$ cat config.mk
export PLATFORM = ihp-sg13g2
export DESIGN_NAME = bcd_multi_counter
export DESIGN_NICKNAME = d
export VERILOG_FILES = /design/src/rtl/counter_pkg.sv /design/src/rtl/counter_digit.sv /design/src/rtl/bcd_multi_counter.sv
export SDC_FILE = /design/constraint.sdc
export NUM_CORES = 1
export LEC_CHECK = 0
export BUFFER_PORTS_ARGS = -buffer_cell sg13g2_buf_4
export CORE_UTILIZATION = 55
export CTS_BUF_LIST = sg13g2_buf_4
export CTS_CLUSTER_SIZE = 6
export DETAILED_ROUTE_END_ITERATION = 7
export GPL_ROUTABILITY_DRIVEN = 0
export PLACE_DENSITY = 0.92
export SYNTH_ARGS = -nofsm -noshare
export SYNTH_HDL_FRONTEND = slang
export SYNTH_HIERARCHICAL = 1
export SYNTH_SLANG_ARGS = --single-unit
$ cat constraint.sdc
create_clock -name clk_i -period 1.9 [get_ports clk_i]
set_input_delay 0.38 -clock clk_i [delete_from_list [all_inputs] [get_ports clk_i]]
set_output_delay 0.38 -clock clk_i [all_outputs]
set_load 0.005 [all_outputs]
$ cat src/rtl/counter_pkg.sv
// ---------------------------------------------------------------------------
// counter_pkg
// Shared constants, types and helpers for the multi-digit modulo counter.
//   MAX_DIGITS / MAX_RADIX : upper bounds on the counter parameters
//   step_dir_t             : step direction handed to every digit stage
//   clamp_digit()          : forces an out-of-range load digit to radix-1
// ---------------------------------------------------------------------------
package counter_pkg;

    localparam int MAX_DIGITS = 8;
    localparam int MAX_RADIX  = 16;
    localparam int MAX_DW     = $clog2(MAX_RADIX);

    typedef enum logic {
        STEP_UP   = 1'b0,
        STEP_DOWN = 1'b1
    } step_dir_t;

    // Digits are handled at the widest supported width so one helper serves
    // every radix; callers resize the result to their own digit width.
    function automatic logic [MAX_DW-1:0] clamp_digit(input logic [MAX_DW-1:0] value,
                                                      input int                radix);
        if (int'(value) >= radix) begin
            return MAX_DW'(radix - 1);
        end
        return value;
    endfunction

endpackage

$ cat src/rtl/counter_digit.sv
// ---------------------------------------------------------------------------
// counter_digit
// One modulo-RADIX digit stage of the ripple counter.
//   clk_i, reset_i : clock, asynchronous active-high reset
//   enable_i       : global enable; low holds the digit (load included)
//   load_i         : synchronous load of load_val_i (already clamped)
//   load_val_i     : value loaded when load_i is high
//   step_in_i      : advance/retreat this digit on the current edge
//   dir_i          : STEP_UP or STEP_DOWN
//   digit_o        : current digit value
//   term_o         : digit is at its terminal value for dir_i
//                    (RADIX-1 going up, 0 going down)
// ---------------------------------------------------------------------------
module counter_digit
    import counter_pkg::*;
#(
    parameter int RADIX = 10,
    parameter int DW    = $clog2(RADIX)
) (
    input  logic            clk_i,
    input  logic            reset_i,
    input  logic            enable_i,
    input  logic            load_i,
    input  logic [DW-1:0]   load_val_i,
    input  logic            step_in_i,
    input  step_dir_t       dir_i,
    output logic [DW-1:0]   digit_o,
    output logic            term_o
);

    localparam logic [DW-1:0] DIGIT_MAX = DW'(RADIX - 1);

    logic [DW-1:0] digit_q;
    logic [DW-1:0] digit_d;

    assign term_o = (dir_i == STEP_UP) ? (digit_q == DIGIT_MAX) : (digit_q == '0);

    // Terminal digits roll over; everything else moves by one.
    always_comb begin
        digit_d = digit_q;
        if (dir_i == STEP_UP) begin
            digit_d = term_o ? '0 : digit_q + DW'(1);
        end else begin
            digit_d = term_o ? DIGIT_MAX : digit_q - DW'(1);
        end
    end

    always_ff @(posedge clk_i or posedge reset_i) begin
        if (reset_i) begin
            digit_q <= '0;
        end else if (enable_i) begin
            if (load_i) begin
                digit_q <= load_val_i;
            end else if (step_in_i) begin
                digit_q <= digit_d;
            end
        end
    end

    assign digit_o = digit_q;

endmodule

$ cat src/rtl/bcd_multi_counter.sv
// ---------------------------------------------------------------------------
// bcd_multi_counter
// Multi-digit modulo counter (BCD by default) with up/down, wrap/saturate,
// full-width load and a registered whole-counter wrap pulse.
//   clk_i          : clock, rising edge
//   reset_i        : asynchronous active-high reset, clears count and carry
//   enable_i       : global enable; low holds everything
//   load_n_i       : active-low synchronous load of init_i
//   enable_cnt_i   : step request
//   down_i         : 0 count up, 1 count down
//   saturate_i     : 0 wrap at the limit, 1 hold at the limit
//   init_i         : load value, digit i at [i*DW +: DW]
//   count_o        : counter value, digit 0 least significant
//   carry_out_o    : one-cycle pulse on a whole-counter wrap
//   at_max_o       : every digit is RADIX-1
//   at_zero_o      : every digit is 0
// ---------------------------------------------------------------------------
module bcd_multi_counter
    import counter_pkg::*;
#(
    parameter int DIGITS = 4,
    parameter int RADIX  = 10
) (
    input  logic                         clk_i,
    input  logic                         reset_i,
    input  logic                         enable_i,
    input  logic                         load_n_i,
    input  logic                         enable_cnt_i,
    input  logic                         down_i,
    input  logic                         saturate_i,
    input  logic [DIGITS*$clog2(RADIX)-1:0] init_i,
    output logic [DIGITS*$clog2(RADIX)-1:0] count_o,
    output logic                         carry_out_o,
    output logic                         at_max_o,
    output logic                         at_zero_o
);

    localparam int DW = $clog2(RADIX);
    localparam logic [DW-1:0] DIGIT_MAX = DW'(RADIX - 1);

    step_dir_t         dir;
    logic [DIGITS:0]   chain;      // chain[i]: all digits below i are terminal
    logic [DIGITS-1:0] term;
    logic [DIGITS-1:0] is_max;
    logic [DIGITS-1:0] is_zero;
    logic              all_term;
    logic              step_req;
    logic              carry_q;
    logic              carry_d;

    assign dir      = down_i ? STEP_DOWN : STEP_UP;
    assign chain[0] = 1'b1;
    assign all_term = chain[DIGITS];

    // Saturation simply suppresses the step when the whole counter sits at
    // the limit for the current direction; otherwise the ripple wraps all
    // digits naturally.
    assign step_req = enable_cnt_i & ~(saturate_i & all_term);

    genvar gi;
    generate
        for (gi = 0; gi < DIGITS; gi++) begin : g_digit
            logic [DW-1:0] load_val;

            assign load_val = DW'(clamp_digit(MAX_DW'(init_i[gi*DW +: DW]), RADIX));

            counter_digit #(
                .RADIX (RADIX),
                .DW    (DW)
            ) u_digit (
                .clk_i      (clk_i),
                .reset_i    (reset_i),
                .enable_i   (enable_i),
                .load_i     (~load_n_i),
                .load_val_i (load_val),
                .step_in_i  (step_req & chain[gi]),
                .dir_i      (dir),
                .digit_o    (count_o[gi*DW +: DW]),
                .term_o     (term[gi])
            );

            assign chain[gi+1] = chain[gi] & term[gi];
            assign is_max[gi]  = (count_o[gi*DW +: DW] == DIGIT_MAX);
            assign is_zero[gi] = (count_o[gi*DW +: DW] == '0);
        end
    endgenerate

    // Wrap pulse only for a real step taken at the limit in wrap mode;
    // hold, load and disable all force it low.
    assign carry_d = enable_i & load_n_i & enable_cnt_i & all_term & ~saturate_i;

    always_ff @(posedge clk_i or posedge reset_i) begin
        if (reset_i) begin
            carry_q <= 1'b0;
        end else begin
            carry_q <= carry_d;
        end
    end

    assign carry_out_o = carry_q;
    assign at_max_o    = &is_max;
    assign at_zero_o   = &is_zero;

endmodule

==> results of run 1 <==
-- sequential cells by signal, indices dropped and copies added, names as in the netlist --
| signal | count |
|---|---|
| g_digit.u_digit/digit_o | 16 |
| carry_out_o | 1 |
-- power by group --
part	internal [mW]	switching, mW
logic	0.250	0.236
clock network	0.101	0.0894
registers	0.563	0.0464
-- cells in the final DEF (no fill, tap or decap), types with 12 or more instances in the layout --
cell	synthesis	final
o21ai_1	12	12
nor4_1	16	16
dfrbpq_1	17	17
inv_1	24	27
nor3_1	17	17
a22oi_1	16	16
buf_1	0	22
and2_1	14	14
buf_4	4	47
-- worst reg2reg max path, stage by stage (launching register included) --
cell and delay, ns:
dfrbpq_1 0.28, nor2b_2 0.19, mux2_2 0.12, and2_1 0.13, and4_1 0.19, a21oi_1 0.10, o21ai_1 0.16, buf_1 0.19
or3_2 0.13, nand3_1 0.06
-- layout make-up --
| type | instances | area (um^2) | area share, % |
|---|---|---|---|
| Timing Repair Buffer | 65 | 778.4 | 20.82 |
| Sequential cell | 17 | 832.8 | 22.27 |
| Clock inverter | 3 | 16.33 | 0.4367 |
| Inverter | 24 | 130.6 | 3.493 |
| Clock buffer | 5 | 72.58 | 1.941 |
| Multi-Input combinational cell | 179 | 1909 | 51.04 |
-- routing by layer --
| metal | wire, um | part of all wire [%] | track usage [%] |
|---|---|---|---|
| Metal3 | 2741 | 42 | 12.34 |
| Metal4 | 317 | 4.8 | 0 |
| Metal2 | 3509 | 53 | 21.73 |
| Metal5 | 0 | 0 | 0 |
-- final timing paths --
kind / from / to / cells after the start
max: down_i / g_digit[0].u_digit/digit_o[0] / 11
min: enable_i / g_digit[0].u_digit/digit_o[0] / 3
max reg2reg: g_digit[3].u_digit/digit_o[0] / g_digit[0].u_digit/digit_o[0] / 9
min reg2reg: g_digit[0].u_digit/digit_o[1] / g_digit[0].u_digit/digit_o[1] / 2
max in group asynchronous: reset_i / g_digit[3].u_digit/digit_o[3] / 2
min in group asynchronous: reset_i / carry_out_o / 2
-- per-stage QoR --
step | utilization [%] | power (mW) | hold slack, ns
5_1_grt | 75.83 | 1.361 | 0.4116
2_1_floorplan | - | 0.8858 | 0.3742
3_5_place_dp | 74.02 | 1.094 | 0.4332
6_report | 75.83 | 1.286 | 0.4086
3_3_place_gp | 74.02 | 1.082 | 0.4283
4_1_cts | 75.83 | 1.288 | 0.4043
-- cells by family after synthesis --
kind of cell              after synthesis  share of synthesized area (%)
and+or+nand+nor                       126                          43.54
AOI/OAI and AO/OA                      41                          14.91
buffers and inverters                  28                          6.441
DFF                                    17                          28.43
xor gates and xnor gates                8                          3.964
muxes                                   4                          2.725
==> results.md, run 1 <==
* Synth area leaders: dfrbpq_1 (28%), nor4_1 (5.9%), a22oi_1 (5.9%), nor3_1 (5.3%), inv_1 (4.5%)
* LEAKAGE at 97.47 nW
* CP top delay family: simple AND/OR/NAND/NOR gates
* Final hold violations at 0
* Buffer count from post-CTS setup fixing at 0
* Clock tree buffer depth at 2
* Crit Path Class: in2reg
* Port bufs at 41
* Mean post-synth cell area at 13.08 um^2
* Std cell rows at 18
* Post-CTS Hold Buffers at 0
* Final Max Slew Viols at 0
* Crit path buf inv count at 3
* Share of layout cells above drive strength 1 at 22.53%
* All-Layer GR Usage at 8.232%
* Post-placement cell count at 285
* Final Setup Violations at 0
* Critical-path maximum fanout at 8
* Clock skew at 0.005203 ns
* Min Tclk post-route at 1.697 ns
* Slew of the pin with the lowest slew margin at 0.2905 ns
* First-pass GRT wire length at 10700 um
* Slowest cell on crit path: buf_1
* Synth Warn # at 7
* DRT iter0 DRCs at 102
* Largest net degree at the start of global routing at 9
* Syn_nets at 247
* Boundary Pins at 42
* Chip width at 108.0 um
* Synth Flop Type: dfrbpq_1
* Part of the Yosys area used for sequential elements at 28.43%
* 1st-pass router iterations at 4
* Count of unique library cells instantiated by Yosys at 26
* Ant. Diodes at 0
* CP Data Required Time at 1.97 ns
* Via count at 1856
* Clk sinks at 17
* CP endpoint kind: flop
* Final net count at 315
* Pre-CTS WS at 0.007037 ns
* Final worst path period share at 89.32%
* Filler Cell Count at 243
* Non-Filler Instances at 293
* Top-count cell post-synth: inv_1
* Synth cell count leaders: inv_1 (24), dfrbpq_1 (17), nor3_1 (17)
* Via/cell ratio at 6.334
* N_taps at 0
* RSZ-0062 raised after global routing: false
* Post-cts resize count at 0
* Total congestion overflow at 0
* Worst Slack Setup Final at 0.2029 ns
* Synth top area share at 28.43%
* Slowest stage delay, CP at 0.19 ns
* Gate Count Post-Synth at 224
* Clk Latency, worst-skew pair at 0.19 ns
* Worst Path Arrival at 1.77 ns
* H-tree levels at 2
* Worst min-delay path class: in2reg
* Final wirelength at 6568 um
* Clk slew on worst S/H paths at 0.04 ns
* Setup TNS at 0 ns
* Vias in the first global route at 1785
* Total of max-cap violations at 0
* Post-DP Area at 3651 um^2
* Fmax at 0.5892 GHz
* Initial antenna violation count at 0
* Slew margin rel. at 88.42%
* #FFs+latches synth at 17
* CTS Buf Count at 5
* Cell Pwr Density at 343.9 nW/um^2
* Synth area leader: dfrbpq_1
* CTS root buf: buf_4
* Die area at 11660 um^2
* Non-Filler Cell Area, Final at 3739 um^2
* Pins over their fanout limit at 0
* Run status: finished, final reports clean
* CTS tree: done
* CP Cell Sequence: buf_4 -> buf_4 -> nor2b_2 -> mux2_2 -> and2_1 -> and4_1 -> a21oi_1 -> o21ai_1 -> buf_1 -> or3_2 -> nand3_1
* Most used cell, CP: buf_4
* WL/cell at 22.42 um
* Post-Synthesis Cell Area at 2930 um^2
* # DRC at 0
* R2r setup slk at 0.23 ns
* Initial Util at 59.42%
* Chip Height at 108.0 um
* Peak VDD IR at 3336 uV
* CORE AREA at 4932 um^2
* Detailed placement HPWL at 5289 um
* Crit start category: input pin
* Area grow syn2layout at 27.62%
* Routed Antenna Nets at 0
Power figures use the tool's default switching activity.
==> run 2: changes to the inputs <==
Settings changed: ABC_AREA from default to 1, CORE_UTILIZATION 55 to 45, PLACE_DENSITY 0.92 to 0.78.
==> results.md, run 2 <==
* CORE AREA at 6592 um^2
* Slew of the pin with the lowest slew margin at 0.3236 ns
* Post-cts resize count at 0
* Synth Warn # at 7
* Gate Count Post-Synth at 304
* All-Layer GR Usage at 6.503%
* Final wirelength at 6517 um
* Boundary Pins at 42
* WL/cell at 17.66 um
* CP Cell Sequence: buf_4 -> buf_2 -> inv_1 -> nor2_1 -> nor2b_2 -> nor2_2 -> inv_1 -> nand2_2 -> nor2_2 -> nand2_1 -> nand3_1 -> nor2b_1 -> o21ai_1 -> a21oi_1 -> nand2_1 -> nand2_1
* Crit path buf inv count at 4
* Hold WS at 0.3498 ns
* Top-count cell post-synth: nand2_1
* Part of the Yosys area used for sequential elements at 26.53%
* Gate power share at 34.1%
* Most frequent cells in the layout: nand2_1 (103), inv_1 (46), buf_4 (46)
* Final Max Slew Viols at 0
* Clock tree buffer depth at 2
* Critical-path maximum fanout at 8
* Syn_nets at 327
* Buffer count from post-CTS setup fixing at 0
* Clk sinks at 17
* Final Setup Violations at 0
* Final worst path period share at 85.89%
* Metal2 WL at 3570 um
* Hold Path Sink: carry_out_o
* Ant. Diodes at 0
* Synth area leaders: dfrbpq_1 (27%), nand2_1 (24%), nor2_1 (9.0%), inv_1 (7.5%), a21oi_1 (6.9%)
* Synth area leader: dfrbpq_1
* Clk Latency, worst-skew pair at 0.19 ns
* CP top delay family: simple AND/OR/NAND/NOR gates
* Routed Antenna Nets at 0
* Cell Pwr Density at 314.1 nW/um^2
* N_taps at 0
* 1st-pass router iterations at 4
* Clk slew on worst S/H paths at 0.04 ns
* Worst R2R End: g_digit[3].u_digit/digit_o[1]
* Vias in the first global route at 1839
* Filler Cell Count at 425
* Chip width at 118.5 um
* Path depth of the worst reg2reg path at 14
* CP Data Required Time at 1.97 ns
* Worst min-delay path class: in2reg
* Final net count at 391
* Pre-CTS WS at 0.1180 ns
* First-pass GRT wire length at 10480 um
* Worst Path Arrival at 1.70 ns
* Count of unique library cells instantiated by Yosys at 20
* CTS tree: done
* Total of max-cap violations at 0
* Slowest cell on crit path: o21ai_1
* Post-Synthesis Cell Area at 3139 um^2
* Slowest stage delay, CP at 0.27 ns
* Die area at 14050 um^2
* Area grow syn2layout at 25.55%
* Clock skew at 0.003317 ns
* Run status: finished, final reports clean
* Crit start category: input pin
* Via count at 1922
* Detailed placement HPWL at 5240 um
* Mean post-synth cell area at 10.33 um^2
* Largest net degree at the start of global routing at 9
* Pins over their fanout limit at 0
* Post-CTS Hold Buffers at 0
* Reg-to-reg startpoint: g_digit[3].u_digit/digit_o[1]
* H-tree levels at 2
* Min Tclk post-route at 1.632 ns
* Most used cell, CP: nand2_1
* Slew margin rel. at 87.09%
* #FFs+latches synth at 17
* Clock share of power at 15.0%
* Initial Util at 47.62%
* Total congestion overflow at 0
* CTS Buf Count at 5
* Power, Total at 1.238 mW
* Fmax at 0.6128 GHz
* DR WL Metal4 at 129 um
* Std cell rows at 21
* Synth cell count leaders: nand2_1 (103), inv_1 (43), nor2_1 (39)
* Hold Startpoint: saturate_i
* Via/cell ratio at 5.209
* R2r setup slk at 0.33 ns
* LEAKAGE at 177.8 nW
* Setup TNS at 0 ns
* Worst Slack Setup Final at 0.2681 ns
* Net switching fraction of the power at 29.80%
* CP endpoint kind: flop
* Chip Height at 118.5 um
* DRT iter0 DRCs at 52
* RSZ-0062 raised after global routing: false
* Internal Pwr Total at 0.8687 mW
* Peak VDD IR at 7563 uV
* CTS root buf: buf_4
* Max reg flops at 16
* Seq pwr share at 50.9%
* Hold depth at 2
* Crit Path Class: in2reg
* Synth top area share at 26.53%
* Synth Flop Type: dfrbpq_1
* # DRC at 0
* Metal3 wire length at 2817 um
* Initial antenna violation count at 0
* Switching power at 0.3689 mW
* Commonest non-fill, non-tap cell in the layout: nand2_1
* Final hold violations at 0
* Share of layout cells above drive strength 1 at 18.97%
* Port bufs at 41
==> run 2: cell types whose count changed after synthesis, sizes merged, moves of 6 or more <==
cell,change
nand2,+100
nor2,+36
inv,+23
a21oi,+20
a22oi,-16
nor3,-16
nor4,-15
and2,-13
or2,-8
and3,-6
==> run 2: cell type report <==
class | count | area [um^2] | area share, %
inverters | 47 | 263.1 | 6.676
flip-flops and latches | 17 | 832.8 | 21.13
repair buffers | 57 | 713.1 | 18.09
clock inverters | 3 | 16.33 | 0.4144
multi-input cells | 240 | 2043 | 51.84
clock buffers | 5 | 72.58 | 1.842
==> run 2: worst max path at each step <==
stage / start / endpoint / slack (ns) / depth (start not counted)
detailed placement: down_i / g_digit[3].u_digit/digit_o[3] / 0.12 / 16
finish: down_i / g_digit[3].u_digit/digit_o[1] / 0.27 / 16
global placement: down_i / g_digit[3].u_digit/digit_o[1] / 0.15 / 16
CTS: down_i / g_digit[3].u_digit/digit_o[3] / 0.28 / 16
global route: down_i / g_digit[3].u_digit/digit_o[1] / 0.13 / 16
floorplan: down_i / g_digit[1].u_digit/digit_o[1] / 0.45 / 13
==> run 2: kinds of logic after synthesis <==
logic type / after synthesis / synth area share (%)
and+or+nand+nor: 195 / 50.52
buffers and inverters: 47 / 8.382
AOI/OAI and AO/OA: 37 / 10.87
DFF: 17 / 26.53
xor gates and xnor gates: 8 / 3.699
==> run 2: through the flow <==
step           std cells  area (um^2)  utilization, %
6_report             369         3941           59.79
5_1_grt              369         3941           59.79
2_1_floorplan        304         3139               -
4_1_cts              369         3941           59.79
3_3_place_gp         361         3852           58.44
3_5_place_dp         361         3852           58.44
==> run 2: power by group through the flow <==
stage,registers (mW),clock network (mW),logic [mW]
CTS,0.631,0.191,0.422
global route,0.640,0.208,0.472
global placement,0.635,0,0.415
detailed placement,0.636,0,0.420
finish,0.630,0.186,0.422
floorplan,0.626,0,0.243
==> run 2: worst register-to-register path: cells and delay by family (launching register included) <==
kind	cells	stage delay (ns)
and+or+nand+nor	11	0.79
AOI/OAI and AO/OA	2	0.36
buffers and inverters	1	0.05
DFF	1	0.27
==> run 2: per-layer routing <==
layer   global-route usage (%)  share of wire (%)  up-vias
Metal1                       -                  -     1074
Metal4                       0                2.0        0
Metal3                   9.910                 43       28
Metal2                   16.97                 55      820
Metal5                       0                  0        -
==> run 3: changes to the inputs <==
Settings changed: PLACE_DENSITY 0.78 to 0.67.
==> results.md, run 3 (synthesis results as in run 2) <==
* Run status: finished, final reports clean
* Via count at 1923
* Peak VDD IR at 4778 uV
* Clock skew at 0.008883 ns
* Initial Util at 47.62%
* CP Data Required Time at 1.97 ns
* Reg-to-reg startpoint: g_digit[0].u_digit/digit_o[1]
* All-Layer GR Usage at 7.037%
* CP endpoint kind: flop
* Clock tree buffer depth at 2
* Vias in the first global route at 1970
* DRT iter0 DRCs at 86
* Die area at 14050 um^2
* Critical-path maximum fanout at 8
* Routed Antenna Nets at 0
* Max reg flops at 16
* Final worst path period share at 83.76%
* LEAKAGE at 172.0 nW
* Post-DP Area at 3859 um^2
* N_taps at 0
* WL/cell at 18.19 um
* Total of max-cap violations at 0
* Min Tclk post-route at 1.592 ns
* Final hold violations at 0
* Clk sinks at 17
* Worst Setup SP: down_i
* Most frequent cells in the layout: nand2_1 (103), inv_1 (46), buf_4 (46)
* CTS root buf: buf_4
* Non-Filler Cell Area, Final at 3948 um^2
* H-tree levels at 2
* Share of layout cells above drive strength 1 at 18.92%
* Hold WS at 0.3456 ns
* Commonest non-fill, non-tap cell in the layout: nand2_1
* Worst Path Arrival at 1.67 ns
* Worst min-delay path class: in2reg
* Detailed placement HPWL at 5374 um
* Final Max Slew Viols at 0
* CORE AREA at 6592 um^2
* Final Setup Violations at 0
* Largest net degree at the start of global routing at 9
* Area grow syn2layout at 25.78%
* Boundary Pins at 42
* Filler Cell Count at 445
* Post-cts resize count at 0
* Chip Height at 118.5 um
* Final net count at 392
* Path depth of the worst reg2reg path at 15
* # DRC at 0
* Crit start category: input pin
* Fin util at 59.90%
* RSZ-0062 raised after global routing: false
* Pins over their fanout limit at 0
* Setup TNS at 0 ns
* Clk Latency, worst-skew pair at 0.19 ns
* Via/cell ratio at 5.197
* Total congestion overflow at 0
* Crit Path Class: in2reg
* Crit path capture: g_digit[3].u_digit/digit_o[2]
* Fmax at 0.6283 GHz
* Initial antenna violation count at 0
* CTS Buf Count at 5
* First-pass GRT wire length at 11260 um
* Buffer count from post-CTS setup fixing at 0
* Slew margin rel. at 91.63%
* Ant. Diodes at 0
* R2r setup slk at 0.36 ns
* CTS tree: done
* Std cell rows at 21
* Clk slew on worst S/H paths at 0.04 ns
* Cell Pwr Density at 315.4 nW/um^2
* Chip width at 118.5 um
* Slew of the pin with the lowest slew margin at 0.2100 ns
* Final wirelength at 6730 um
* 1st-pass router iterations at 4
* Worst R2R End: g_digit[3].u_digit/digit_o[2]
* Port bufs at 41
* Post-CTS Hold Buffers at 0
-- run 3: per-stage QoR --
| step | total power, mW | worst slack (ns) | cells |
|---|---|---|---|
| global placement | 1.053 | 0.1592 | 362 |
| floorplan | 0.8691 | 0.4469 | 304 |
| CTS | 1.257 | 0.3363 | 370 |
| finish | 1.245 | 0.3085 | 370 |
| global route | 1.339 | 0.1805 | 370 |
| detailed placement | 1.054 | 0.1336 | 362 |
-- run 3: power breakdown --
group / internal [mW] / switching (mW)
combinational: 0.212 / 0.200
sequential: 0.555 / 0.0793
clock: 0.102 / 0.0970
total: 0.869 / 0.376
-- run 3: final cells by class --
| type | instances | area (um^2) | share of cell area [%] |
|---|---|---|---|
| Multi-Input combinational cell | 240 | 2043 | 51.75 |
| Inverter | 47 | 263.1 | 6.664 |
| Clock buffer | 5 | 72.58 | 1.838 |
| Timing Repair Buffer | 58 | 720.3 | 18.24 |
| Clock inverter | 3 | 16.33 | 0.4136 |
| Sequential cell | 17 | 832.8 | 21.09 |
-- run 3: layer usage --
metal	vias to the layer above	routed length (um)	GRT usage, %
Metal5	-	21	0
Metal4	2	169	0
Metal3	29	3010	11.24
Metal2	811	3529	17.68
Metal1	1081	-	-
-- run 3: how the worst min path moves through the flow --
stage | start | end | slack, ns | cells after the start
5_1_grt | saturate_i | carry_out_o | 0.33 | 2
3_5_place_dp | g_digit[2].u_digit/digit_o[2] | g_digit[2].u_digit/digit_o[2] | 0.36 | 2
2_1_floorplan | g_digit[2].u_digit/digit_o[2] | g_digit[2].u_digit/digit_o[2] | 0.32 | 2
4_1_cts | saturate_i | carry_out_o | 0.33 | 2
6_report | saturate_i | carry_out_o | 0.35 | 2
3_3_place_gp | g_digit[2].u_digit/digit_o[2] | g_digit[2].u_digit/digit_o[2] | 0.36 | 2
-- run 3: worst max-delay path, cell delays in order --
cell	delay, ns
buf_4	0.08
buf_2	0.11
inv_1	0.06
nor2_1	0.06
nor2b_2	0.13
nor2_2	0.06
inv_1	0.06
nand2_2	0.05
nor2_2	0.08
nand2_1	0.06
nand3_1	0.06
nor2b_1	0.04
o21ai_1	0.08
buf_1	0.18
a21oi_1	0.07
nand2_1	0.05
nand2_1	0.04
